<file path="config.mk">
export PLATFORM = asap7
export DESIGN_NAME = phase_frame_sequencer_flat
export DESIGN_NICKNAME = d
export VERILOG_FILES = /design/src/rtl/phase_frame_sequencer_pkg.sv /design/src/rtl/phase_frame_sequencer_if.sv /design/src/rtl/phase_frame_sequencer_byte_timeout.sv /design/src/rtl/phase_frame_sequencer.sv /design/src/flat_wrapper.sv
export SDC_FILE = /design/constraint.sdc
export NUM_CORES = 1
export LEC_CHECK = 0
export BUFFER_PORTS_ARGS = -buffer_cell BUFx2_ASAP7_75t_R
export CORE_ASPECT_RATIO = 0.9
export CORE_MARGIN = 1
export CORE_UTILIZATION = 50
export CORNER = TC
export DETAILED_ROUTE_END_ITERATION = 8
export PLACE_DENSITY = 0.74
export REMOVE_ABC_BUFFERS = 1
export SETUP_SLACK_MARGIN = 30.0
export SLEW_MARGIN = 20
export SYNTH_ARGS = -nofsm -noshare
export SYNTH_HDL_FRONTEND = slang
export SYNTH_SLANG_ARGS = --single-unit
</file>
<file path="constraint.sdc">
# times in ps, capacitances in fF
create_clock -name clk -period 318 [get_ports clk]
set_clock_uncertainty 5 [all_clocks]
set_input_delay 79.5 -clock clk [delete_from_list [all_inputs] [get_ports clk]]
set_output_delay 79.5 -clock clk [all_outputs]
set_load 1 [all_outputs]
</file>
<file path="src/rtl/phase_frame_sequencer_pkg.sv">
// -----------------------------------------------------------------------------
// phase_pkg
//   Shared types and helpers for the phase frame sequencer.
//   - phase_word_t  : one phase-bus word {channel ID, phase value}
//   - frame_state_t : frame parser states
//   - PHASE_SYNC_DEFAULT : default frame start marker
//   - count_ok / chan_ok : range checks on COUNT and channel bytes
// -----------------------------------------------------------------------------
package phase_pkg;

   localparam logic [7:0] PHASE_SYNC_DEFAULT = 8'hA5;

   typedef struct packed {
      logic [7:0] chan;
      logic [7:0] phase;
   } phase_word_t;

   typedef enum logic [1:0] {
      IDLE     = 2'd0,
      COUNT_ST = 2'd1,
      CHAN     = 2'd2,
      PHASE    = 2'd3
   } frame_state_t;

   // A frame must carry between 1 and num_channels pairs.
   function automatic logic count_ok(input logic [7:0] count, input int num_channels);
      return (count != 8'd0) && (int'(count) <= num_channels);
   endfunction

   // Channel IDs 0..num_channels-1 address a real phase register.
   function automatic logic chan_ok(input logic [7:0] chan, input int num_channels);
      return int'(chan) < num_channels;
   endfunction

endpackage

</file>
<file path="src/rtl/phase_frame_sequencer_if.sv">
// -----------------------------------------------------------------------------
// phase_frame_sequencer_if
//   Byte-stream input and phase-bus output of the phase frame sequencer.
//   rx_valid/rx_byte  : received byte strobe and data (from the byte receiver)
//   phase_data        : [15:8] channel ID, [7:0] phase value (broadcast)
//   phase_en          : one-cycle write strobe qualifying phase_data
//   frame_done        : one-cycle pulse, frame completed without errors
//   frame_err         : one-cycle pulse, frame aborted or contained errors
//   busy              : frame in progress
//   modport slave  : the sequencer itself
//   modport master : the surrounding logic (receiver + phase registers)
// -----------------------------------------------------------------------------
interface phase_frame_sequencer_if;

   logic        rx_valid;
   logic [7:0]  rx_byte;
   logic [15:0] phase_data;
   logic        phase_en;
   logic        frame_done;
   logic        frame_err;
   logic        busy;

   modport slave (
      input  rx_valid, rx_byte,
      output phase_data, phase_en, frame_done, frame_err, busy
   );

   modport master (
      output rx_valid, rx_byte,
      input  phase_data, phase_en, frame_done, frame_err, busy
   );

endinterface

</file>
<file path="src/rtl/phase_frame_sequencer_byte_timeout.sv">
// -----------------------------------------------------------------------------
// byte_timeout
//   Saturating inter-byte timer for the frame parser.
//   clk, rst : clock, synchronous active-high reset
//   enable   : count while high (frame in progress); held at zero otherwise
//   kick     : a byte was accepted this cycle; restarts the count
//   expired  : the edge at the end of this cycle is the TIMEOUT_CYCLES-th idle
//              edge since the last byte; never asserted together with kick
// -----------------------------------------------------------------------------
module byte_timeout #(
   parameter int TIMEOUT_CYCLES = 100000
) (
   input  logic clk,
   input  logic rst,
   input  logic enable,
   input  logic kick,
   output logic expired
);

   localparam int CNT_W = $clog2(TIMEOUT_CYCLES + 1);
   localparam logic [CNT_W-1:0] LIMIT = CNT_W'(TIMEOUT_CYCLES);
   localparam logic [CNT_W-1:0] LAST  = CNT_W'(TIMEOUT_CYCLES - 1);

   logic [CNT_W-1:0] count;

   // NOTE: state registers use non-blocking assignments so every flop samples
   // pre-edge values, independent of process ordering.
   always_ff @(posedge clk) begin
      if (rst || kick || !enable) begin
         count <= '0;
      end else if (count != LIMIT) begin
         count <= count + 1'b1;
      end
   end

   // Firing one edge early in combinational form lets the parser register its
   // abort on the very edge that completes TIMEOUT_CYCLES idle cycles. A byte
   // on that same edge wins, so kick masks the expiry.
   assign expired = enable && !kick && (count >= LAST);

endmodule

</file>
<file path="src/rtl/phase_frame_sequencer.sv">
// -----------------------------------------------------------------------------
// phase_frame_sequencer
//   Parses host frames {SYNC_BYTE, COUNT, COUNT x (channel, phase)} from a
//   byte stream and issues channel-addressed writes on the shared phase bus.
//   Invalid channels are skipped and flag the frame; stalled frames are
//   aborted by an inter-byte timeout.
//   clk  : system clock
//   rst  : synchronous active-high reset; abandons any frame silently
//   bus  : phase_frame_sequencer_if.slave (rx_valid, rx_byte in; phase_data,
//          phase_en, frame_done, frame_err, busy out)
//   All outputs except busy are registered; busy is decoded from the state
//   register.
// -----------------------------------------------------------------------------
module phase_frame_sequencer
   import phase_pkg::*;
#(
   parameter int         NUM_CHANNELS   = 64,
   parameter logic [7:0] SYNC_BYTE      = PHASE_SYNC_DEFAULT,
   parameter int         TIMEOUT_CYCLES = 100000
) (
   input  logic                    clk,
   input  logic                    rst,
   phase_frame_sequencer_if.slave  bus
);

   frame_state_t state, state_next;
   logic [7:0]   remaining, remaining_next;
   logic [7:0]   chan_reg, chan_next;
   logic         err_flag, err_next;
   phase_word_t  word_q, word_next;
   logic         en_q, en_next;
   logic         done_q, done_next;
   logic         ferr_q, ferr_next;
   logic         timeout_expired;
   logic         chan_bad;

   byte_timeout #(
      .TIMEOUT_CYCLES (TIMEOUT_CYCLES)
   ) u_timeout (
      .clk     (clk),
      .rst     (rst),
      .enable  (state != IDLE),
      .kick    (bus.rx_valid),
      .expired (timeout_expired)
   );

   assign chan_bad = !chan_ok(chan_reg, NUM_CHANNELS);

   always_comb begin
      // NOTE: every signal gets a default before any branch, so no path can
      // leave one unassigned and infer a latch.
      state_next     = state;
      remaining_next = remaining;
      chan_next      = chan_reg;
      err_next       = err_flag;
      word_next      = word_q;
      en_next        = 1'b0;
      done_next      = 1'b0;
      ferr_next      = 1'b0;

      if (bus.rx_valid) begin
         unique case (state)
            IDLE: begin
               // Anything but the marker is line noise between frames.
               if (bus.rx_byte == SYNC_BYTE) state_next = COUNT_ST;
            end
            COUNT_ST: begin
               if (!count_ok(bus.rx_byte, NUM_CHANNELS)) begin
                  ferr_next  = 1'b1;
                  state_next = IDLE;
               end else begin
                  remaining_next = bus.rx_byte;
                  err_next       = 1'b0;
                  state_next     = CHAN;
               end
            end
            CHAN: begin
               chan_next  = bus.rx_byte;
               state_next = PHASE;
            end
            PHASE: begin
               remaining_next = remaining - 8'd1;
               if (chan_bad) begin
                  err_next = 1'b1;
               end else begin
                  word_next = '{chan: chan_reg, phase: bus.rx_byte};
                  en_next   = 1'b1;
               end
               if (remaining == 8'd1) begin
                  // The last pair's own channel check counts toward the verdict.
                  state_next = IDLE;
                  if (err_flag || chan_bad) ferr_next = 1'b1;
                  else                      done_next = 1'b1;
               end else begin
                  state_next = CHAN;
               end
            end
            default: state_next = IDLE;
         endcase
      end else if (timeout_expired) begin
         ferr_next  = 1'b1;
         state_next = IDLE;
      end
   end

   always_ff @(posedge clk) begin
      if (rst) begin
         state     <= IDLE;
         remaining <= 8'd0;
         chan_reg  <= 8'd0;
         err_flag  <= 1'b0;
         word_q    <= '0;
         en_q      <= 1'b0;
         done_q    <= 1'b0;
         ferr_q    <= 1'b0;
      end else begin
         state     <= state_next;
         remaining <= remaining_next;
         chan_reg  <= chan_next;
         err_flag  <= err_next;
         word_q    <= word_next;
         en_q      <= en_next;
         done_q    <= done_next;
         ferr_q    <= ferr_next;
      end
   end

   assign bus.phase_data = word_q;
   assign bus.phase_en   = en_q;
   assign bus.frame_done = done_q;
   assign bus.frame_err  = ferr_q;
   assign bus.busy       = (state != IDLE);

endmodule

</file>
<file path="src/flat_wrapper.sv">
// flat-port wrapper written by rule: the top's interface ports become plain ports
module phase_frame_sequencer_flat import phase_pkg::*;
#(
   parameter int         NUM_CHANNELS   = 64,
   parameter logic [7:0] SYNC_BYTE      = PHASE_SYNC_DEFAULT,
   parameter int         TIMEOUT_CYCLES = 100000
)
  (clk, rst, bus_rx_valid, bus_rx_byte, bus_phase_data, bus_phase_en, bus_frame_done, bus_frame_err, bus_busy);
  phase_frame_sequencer_if bus_i ();
  input  logic clk;
  input  logic rst;
  input wire logic [$bits(bus_i.rx_valid)-1:0] bus_rx_valid;
  input wire logic [$bits(bus_i.rx_byte)-1:0] bus_rx_byte;
  output wire logic [$bits(bus_i.phase_data)-1:0] bus_phase_data;
  output wire logic [$bits(bus_i.phase_en)-1:0] bus_phase_en;
  output wire logic [$bits(bus_i.frame_done)-1:0] bus_frame_done;
  output wire logic [$bits(bus_i.frame_err)-1:0] bus_frame_err;
  output wire logic [$bits(bus_i.busy)-1:0] bus_busy;
  assign bus_i.rx_valid = bus_rx_valid;
  assign bus_i.rx_byte = bus_rx_byte;
  assign bus_phase_data = bus_i.phase_data;
  assign bus_phase_en = bus_i.phase_en;
  assign bus_frame_done = bus_i.frame_done;
  assign bus_frame_err = bus_i.frame_err;
  assign bus_busy = bus_i.busy;
  phase_frame_sequencer #(.NUM_CHANNELS(NUM_CHANNELS), .SYNC_BYTE(SYNC_BYTE), .TIMEOUT_CYCLES(TIMEOUT_CYCLES)) u_core (.clk(clk), .rst(rst), .bus(bus_i));
endmodule
</file>
==> metrics, run 1 <==
status complete, no violations; CP Data Arrival Time 336 ps; worst-skew pair later-pin latency 60 ps; largest net degree at the start of global routing 24; CTS tree done; drt drc 0; Final HPWL DP 478.6 um; RD Place Congestion 0.5203; crit path from u_core.u_timeout.count[4]; WP data required 366 ps; area share of the largest cell type after synthesis 0.4210; Slew Viols, Final 0; top post-synthesis cells by area DFFHQNx1, OA211x2, NAND2x1; crit path launch type register; Syn-to-layout area delta 15.38%; PD cells 7746 mW/mm2; Crit path buffers/inverters 0; Synth Cell Area 38.10 um2; Die Y 10.28 um; Finished Layout Cells 400; global-route wire length before repair 1139 um; remaining antenna violation count after routing 0; vias per inst 6.843; Synth Register Bits 55; CTS max path bufs 2; Crit path max-delay family simple AND/OR/NAND/NOR gates; Main synth FF type DFFHQNx1; Die X 11.20 um; final hold slack 34.57 ps; initial core utilization 0.5154; vias in the first global route 2532; Cell variety after synth 28; core outline area 73.92 um2; Cells after Synth 295; critical path depth 5; RSZ-0062 raised after global routing yes; detailed-route via count 2737; post-synthesis sequential area ratio 0.4210; final worst path period share 0.9060; CP most frequent cell OR5x1; max reg flops 17; pre-CTS setup slack 15.30 ps; asr flop ratio synth 0; FF-to-FF path depth 5; Boundary Pins 31; slew margin rel. 0.5946; Leak Pwr 0.04472 uW; critical path cell sequence OR5x1, OR4x1, OR5x1, XOR2x2, AND2x4; Worst-Margin Slew 129.7 ps; Reg-to-Reg Start u_core.u_timeout.count[4]; clk root buf BUFx2; worst hold path depth 3; layout cell share with drive strength beyond 1 0.3412; Critical Path Fanout Max 5; port bufs 30; largest reg by FF count u_core.u_timeout.count; setup tns final 0 ps; H-tree depth reported by CTS 2; global route overflow 0; Max Freq 3.471 GHz; Inst Count DP 387; Crit-path slowest cell DFFHQNx1; final net count 350; Worst Hold Class in2reg; Commonest cells post-synth DFFHQNx1, INVx1, NAND2x1, OA211x2, AO21x1; VDD IR max 2.249 mV; Syn. warnings 1; Crit Path Class reg2reg; critical path endpoint u_core.u_timeout.count[16]; Initial DRT Pass Iterations 3; setup ws final 29.91 ps; All-Layer GR Usage 0.07368; Final min period 288.1 ps; syn_area_per_cell 0.1291 um2; wire length per cell 1.640 um; final hold viol count 0; CP Capture Type register; DR iter-0 viols 79; reg2reg end u_core.u_timeout.count[16]; Final Setup Violations 0; Clock Sinks 55; Post-Route WL 656 um; row count 30; TritonCTS Buffers 5; Reg2Reg Setup Slack 30 ps; Worst-path clk slew 51 ps; n_diodes 0; die area 115.2 um2; largest stage delay on the critical path 62 ps; Max-Cap Viols 0; most frequent cell after synthesis DFFHQNx1; leading area contributor after synthesis DFFHQNx1
## power by group
part / internal, uW / switching (uW)
registers: 203 / 0.0422
logic: 4.68 / 8.97
clock network: 58.6 / 65.6
## layout by cell type, fill, tap and decap left out
| cell | count |
|---|---|
| BUFx24 | 1 |
| INVx1 | 39 |
| OR4x1 | 5 |
| XOR2x2 | 5 |
| BUFx4f | 2 |
| OR3x1 | 12 |
| OA211x2 | 24 |
| BUFx3 | 21 |
| AOI21x1 | 3 |
| XNOR2x2 | 3 |
| AND4x1 | 5 |
| AO21x1 | 23 |
| NOR2x1 | 11 |
| AOI211x1 | 1 |
| OA31x2 | 1 |
| AO221x1 | 2 |
| BUFx6f | 1 |
| AO32x1 | 4 |
| AND3x1 | 21 |
| OR2x2 | 3 |
| AO31x2 | 1 |
| OR5x1 | 5 |
| OAI21x1 | 7 |
| DFFHQNx1 | 55 |
| AND2x4 | 1 |
| OA21x2 | 3 |
| AOI221x1 | 2 |
| AND5x1 | 4 |
| BUFx2 | 35 |
| NOR3x1 | 1 |
| AND2x2 | 15 |
| NAND2x1 | 24 |
## per-layer routing
metal  track usage  wire [um]
M2          0.1926        280
M3          0.1250        286
M4         0.02083         66
M5         0.02495         22
M6               0          0
M7               0          0
## metrics by stage
stage	utilization	power, uW	instance area, um2
5_1_grt	0.5947	348.0	43.96
4_1_cts	0.5903	341.5	43.64
3_5_place_dp	0.5740	225.9	42.43
6_report	0.5947	340.5	43.96
2_1_floorplan	-	217.8	37.00
3_3_place_gp	0.5740	225.9	42.43
## tightest hold or removal path, cell delays in order
cell and delay, ps:
BUFx2 20, OR3x1 17, INVx1 7
## layout make-up
type,instances,area (um2)
repair buffers,52,4.170
fillers,405,29.96
inverters,39,1.706
well taps,60,1.750
flip-flops and latches,55,16.04
clock buffers,8,1.035
multi-input cells,186,19.26
## cells by family (layout without fill, tap and decap cells)
family / after synthesis / count (layout) / synth area share
compound gates: 71 / 71 / 0.2120
xor+xnor: 8 / 8 / 0.03368
buf+inv: 54 / 99 / 0.07348
flops: 55 / 55 / 0.4210
simple gates: 107 / 107 / 0.2599
## timing repair
| action | CTS | global route |
|---|---|---|
| hold endpoints to repair | 0 | 0 |
| gates resized for setup | 0 | 1 |
| setup buffers | 2 | 3 |
| pin swaps | 3 | 3 |
| endpoints found under the setup margin | 3 | 4 |
| hold buffers | 0 | 0 |
## worst min-delay path by stage
stage	start	to
after floorplan	u_core.err_flag	u_core.err_flag
after global placement	u_core.err_flag	u_core.err_flag
after detailed placement	u_core.err_flag	u_core.err_flag
after CTS	rst	u_core.bus.phase_data[15]
after global routing	rst	u_core.bus.phase_data[15]
final	rst	u_core.bus.phase_data[15]
(Power assumes the default switching activity.)
==> run 2: changes to the inputs <==
--- a/config.mk
+++ b/config.mk
@@ -11,7 +11,8 @@
 export CORE_UTILIZATION = 50
 export CORNER = TC
 export DETAILED_ROUTE_END_ITERATION = 8
-export PLACE_DENSITY = 0.74
+export GPL_TIMING_DRIVEN = 0
+export PLACE_DENSITY = 0.8
 export REMOVE_ABC_BUFFERS = 1
 export SETUP_SLACK_MARGIN = 30.0
 export SLEW_MARGIN = 20
==> metrics, run 2 (synthesis results as in run 1) <==
status complete, no violations (unchanged); CTS max path bufs 2 (unchanged); die area 115.2 um2 (unchanged); Syn-to-layout area delta 13.32% (was 15.38%); worst hold path depth 2 (was 3); multi-input logic area 19.46 um2 (was 19.26 um2); vias in the first global route 2546 (was 2532); detailed-route via count 2705 (was 2737); Worst Hold Class in2reg (unchanged); core outline area 73.92 um2 (unchanged); final net count 344 (was 350); final hold viol count 0 (unchanged); port bufs 30 (unchanged); wire length per cell 1.715 um (was 1.640 um); CP Capture Type register (unchanged); drt drc 0 (unchanged); Initial DRT Pass Iterations 4 (was 3); Crit path buffers/inverters 0 (unchanged); TritonCTS Buffers 5 (unchanged); vias per inst 6.883 (was 6.843); H-tree depth reported by CTS 2 (unchanged); CP most frequent cell OR5x1 (unchanged); reg2reg end u_core.u_timeout.count[16] (unchanged); Reg area 16.07 um2 (was 16.04 um2); n_diodes 0 (unchanged); DP Area 40.94 um2 (was 42.43 um2); Reg-to-Reg Start u_core.u_timeout.count[4] (unchanged); DR iter-0 viols 89 (was 79); max reg flops 17 (unchanged); largest reg by FF count u_core.u_timeout.count (unchanged); Final Setup Violations 0 (unchanged); RSZ-0062 raised after global routing yes (unchanged); global-route wire length before repair 1124 um (was 1139 um); WP data required 366 ps (about the same); Worst-Margin Slew 177.8 ps (was 129.7 ps); CTS tree done (unchanged); slew margin rel. 0.4444 (was 0.5946); initial core utilization 0.5154 (unchanged); Leak Pwr 0.04311 uW (was 0.04472 uW); remaining antenna violation count after routing 0 (unchanged); Critical Path Fanout Max 4 (was 5); most common cell after layout, fill and taps aside DFFHQNx1 (unchanged); Crit-path slowest cell DFFHQNx1 (unchanged); CP Data Arrival Time 337 ps (was 336 ps); crit path launch type register (unchanged); worst-skew pair later-pin latency 59 ps (was 60 ps); Crit path max-delay family simple AND/OR/NAND/NOR gates (unchanged); Crit Path Class reg2reg (unchanged); Clock Sinks 55 (unchanged); Hold Crit Start rst (unchanged); All-Layer GR Usage 0.07339 (was 0.07368); most frequent cells in the layout DFFHQNx1, INVx1, BUFx2 (unchanged); Max-Cap Viols 0 (unchanged); Filler cells 399 (was 405); VDD IR max 2.270 mV (was 2.249 mV); clk root buf BUFx2 (unchanged); Max Freq 3.458 GHz (was 3.471 GHz); Die Y 10.28 um (unchanged); largest net degree at the start of global routing 32 (was 24); Die X 11.20 um (unchanged); crit path from u_core.u_timeout.count[4] (unchanged); critical path cell sequence OR5x1, OR4x1, OR5x1, XOR2x2, AND2x4 (unchanged); final worst path period share 0.9093 (was 0.9060); Slew Viols, Final 0 (unchanged); global route overflow 0 (unchanged); total power 312.0 uW (was 340.5 uW); row count 30 (unchanged); largest stage delay on the critical path 63 ps (was 62 ps); Worst-path clk slew 48 ps (was 51 ps); layout cell share with drive strength beyond 1 0.3363 (was 0.3412); FF-to-FF path depth 5 (unchanged); Post-Route WL 674 um (was 656 um); RD Place Congestion 0.5156 (was 0.5203); Final HPWL DP 445.1 um (was 478.6 um); Reg2Reg Setup Slack 29 ps (was 30 ps); Boundary Pins 31 (unchanged); hold path endpoint u_core.state[1] (was u_core.bus.phase_data[15]); PD cells 7226 mW/mm2 (was 7746 mW/mm2); fin area 43.17 um2 (was 43.96 um2); Final min period 289.2 ps (was 288.1 ps); final hold slack 45.13 ps (was 34.57 ps)
[run 2: cell types whose count changed in the layout (fill, tap and decap cells not counted)]
cell and change:
BUFx3 -6, DFFHQNx1 -2, DFFHQNx2 +2, BUFx10 +1, BUFx24 -1, BUFx4f -1
BUFx6f -1, NAND2x1 -1, NAND2x2 +1, NOR2x2 +1
[run 2: layout make-up]
type / count / share of cell area
multi-input cells: 187 / 0.4509
flip-flops and latches: 55 / 0.3722
repair buffers: 45 / 0.08105
well taps: 60 / 0.04053
inverters: 39 / 0.03951
clock buffers: 7 / 0.01587
[run 2: worst max path at each step]
stage               cells past startpoint                    endpoint  slack [ps]
floorplan                               5        u_core.bus.frame_err           3
global placement                        5        u_core.bus.frame_err         -25
detailed placement                      5        u_core.bus.frame_err         -25
CTS                                     6        u_core.bus.frame_err          29
global route                            5  u_core.u_timeout.count[16]          23
finish                                  5  u_core.u_timeout.count[16]          29
[run 2: layer usage]
layer	track usage	routed length, um	vias to the layer above
M7	0	0	-
M6	0	0	0
M5	0.02887	29	2
M4	0.01660	46	34
M3	0.1355	323	119
M2	0.1787	274	1449
M1	-	-	1101
[run 2: through the flow]
step                cells  setup slack, ps  TNS (ps)  utilization
floorplan             280            2.672         0            -
global placement      370           -24.99    -38.50       0.5538
detailed placement    370           -25.15    -40.06       0.5538
CTS                   392            28.69         0       0.5821
global route          393            22.59         0       0.5840
finish                393            28.84         0       0.5840
[run 2: repair_timing]
action	4_1_cts	5_1_grt
hold buffers	0	0
pin swaps	5	4
gates resized for setup	3	1
gates cloned	1	0
setup endpoints to repair	25	5
setup buffers	14	1
[run 2: power by group]
part,switching (uW),total (uW),leakage [uW],internal (uW)
clock network,61.4,96.5,0.000784,35.0
registers,0.0539,203,0.0121,203
logic,8.91,12.9,0.0302,3.98
total,70.4,312,0.0431,242
==> run 3: changes to the inputs <==
--- a/config.mk
+++ b/config.mk
@@ -11,7 +11,6 @@
 export CORE_UTILIZATION = 50
 export CORNER = TC
 export DETAILED_ROUTE_END_ITERATION = 8
-export GPL_TIMING_DRIVEN = 0
 export PLACE_DENSITY = 0.8
 export REMOVE_ABC_BUFFERS = 1
 export SETUP_SLACK_MARGIN = 30.0
==> metrics, run 3 (synthesis results as in run 1) <==
CP Data Arrival Time 330 ps (was 337 ps); final net count 347 (was 344); status complete, no violations (unchanged); global route overflow 0 (unchanged); CP Capture Type register (unchanged); crit path launch type register (unchanged); row count 30 (unchanged); Reg-to-Reg Start u_core.u_timeout.count[0] (was u_core.u_timeout.count[4]); M4 WL post-DR 49 um (was 46 um); sequential share of power 0.682 (was 0.649); Leak Pwr 0.04304 uW (was 0.04311 uW); n_diodes 0 (unchanged); Boundary Pins 31 (unchanged); Initial DRT Pass Iterations 4 (unchanged); max layer used M5; Critical Path Fanout Max 4 (unchanged); Worst Hold Class in2reg (unchanged); switching pwr 69.06 uW (was 70.38 uW); max reg flops 17 (unchanged); H-tree depth reported by CTS 2 (unchanged); setup tns final 0 ps (unchanged); Final HPWL DP 461.1 um (was 445.1 um); Filler cells 411 (was 399); Crit Path Class reg2reg (unchanged); most frequent cells in the layout DFFHQNx1, INVx1, BUFx2 (unchanged); CTS max path bufs 2 (unchanged); final hold slack 48.80 ps (was 45.13 ps); clock power share 0.272 (was 0.309); Inst Count DP 385 (was 370); Die Y 10.28 um (unchanged); final hold viol count 0 (unchanged); TritonCTS Buffers 5 (unchanged); combinational power share 0.046 (was 0.041); wl on M2 255 um (was 274 um); RSZ-0062 raised after global routing yes (unchanged); layout cell share with drive strength beyond 1 0.3333 (was 0.3363); die area 115.2 um2 (unchanged); Slew Viols, Final 0 (unchanged); initial core utilization 0.5154 (unchanged); P_int 227.8 uW (was 241.6 uW); # hold bufs at CTS 0 (unchanged); Max Freq 3.523 GHz (was 3.458 GHz); port bufs 30 (unchanged); detailed-route via count 2688 (was 2705); multi-input logic area 19.26 um2 (was 19.46 um2); fin area 43.11 um2 (was 43.17 um2); wire length per cell 1.616 um (was 1.715 um); reg2reg end u_core.u_timeout.count[16] (unchanged); Final Setup Violations 0 (unchanged); All-Layer GR Usage 0.07049 (was 0.07339); worst hold path depth 2 (unchanged); remaining antenna violation count after routing 0 (unchanged); vias in the first global route 2424 (was 2546); DR iter-0 viols 104 (was 89); Final min period 283.8 ps (was 289.2 ps); final worst path period share 0.8925 (was 0.9093); PD cells 6887 mW/mm2 (was 7226 mW/mm2); Worst-Margin Slew 127.4 ps (was 177.8 ps); drt drc 0 (unchanged); Clock Sinks 55 (unchanged); M3 wire length 300 um (was 323 um); RD Place Congestion 0.5145 (was 0.5156); Hold Crit Start bus_rx_byte[1] (was rst); Max-Cap Viols 0 (unchanged); hold path endpoint u_core.bus.phase_data[1] (was u_core.state[1]); Finished Layout Cells 396 (was 393); vias per inst 6.788 (was 6.883); FF-to-FF path depth 5 (unchanged); Die X 11.20 um (unchanged); largest reg by FF count u_core.u_timeout.count (unchanged); most common cell after layout, fill and taps aside DFFHQNx1 (unchanged); Worst-path clk slew 47 ps (was 48 ps); post-CTS sizing 0 (was 3); WP data required 364 ps (was 366 ps); Reg area 16.04 um2 (was 16.07 um2); global-route wire length before repair 1063 um (was 1124 um); sw frac 0.2326 (was 0.2256); DP Area 42.25 um2 (was 40.94 um2); Post-Route WL 640 um (was 674 um); core outline area 73.92 um2 (unchanged); VDD IR max 1.943 mV (was 2.270 mV); worst-skew pair later-pin latency 59 ps (about the same); Reg2Reg Setup Slack 34 ps (was 29 ps); clk root buf BUFx2 (unchanged); CTS tree done (unchanged); Syn-to-layout area delta 13.16% (was 13.32%); largest net degree at the start of global routing 32 (unchanged); slew margin rel. 0.6018 (was 0.4444)
## run 3: area by class of cell
type	instances	area share
timing repair buffer	49	0.08928
clock buffer	6	0.01015
sequential	55	0.3720
multi-input combinational	186	0.4467
tap	60	0.04058
inverter	39	0.03957
clock inverter	1	0.001691
## run 3: stage by stage
stage	util	total power (uW)	setup WS, ps
after floorplan	-	217.8	2.672
after global placement	0.5716	225.9	18.95
after detailed placement	0.5716	225.9	15.67
after CTS	0.5832	298.2	24.54
after global routing	0.5832	305.4	26.34
final	0.5832	296.9	34.17
## run 3: worst max path at each step
stage	from	endpoint	slack [ps]	depth (start not counted)
6_report	u_core.u_timeout.count[0]	u_core.u_timeout.count[16]	34	5
2_1_floorplan	u_core.state[1]	u_core.bus.frame_err	3	5
4_1_cts	u_core.u_timeout.count[4]	u_core.u_timeout.count[16]	25	5
3_3_place_gp	u_core.u_timeout.count[4]	u_core.u_timeout.count[16]	19	5
3_5_place_dp	u_core.u_timeout.count[4]	u_core.u_timeout.count[16]	16	5
5_1_grt	u_core.u_timeout.count[0]	u_core.u_timeout.count[16]	26	5
## run 3: power by group through the flow
| stage | Combinational [uW] | Sequential, uW | Clock, uW |
|---|---|---|---|
| finish | 13.6 | 203 | 80.7 |
| global route | 14.4 | 203 | 88.4 |
| detailed placement | 13.7 | 212 | 0 |
| floorplan | 5.59 | 212 | 0 |
| CTS | 13.7 | 203 | 81.8 |
| global placement | 13.6 | 212 | 0 |
## run 3: worst max-delay path, cell delays in order (launching register included)
cell	delay, ps
DFFHQNx1	61
OR5x1	59
OR4x1	50
OR5x1	46
XOR2x2	36
AND2x4	18
## run 3: per-layer routing
| layer | vias to the layer above | track usage |
|---|---|---|
| M7 | - | 0 |
| M6 | 0 | 0 |
| M5 | 0 | 0.03386 |
| M4 | 37 | 0.01836 |
| M3 | 121 | 0.1303 |
| M2 | 1424 | 0.1637 |
| M1 | 1106 | - |
## run 3: repair_timing
item,in CTS,in global routing
pin swaps,2,5
hold endpoints to repair,0,0
setup buffers,4,0
setup endpoints to repair,4,3
gates cloned,0,0
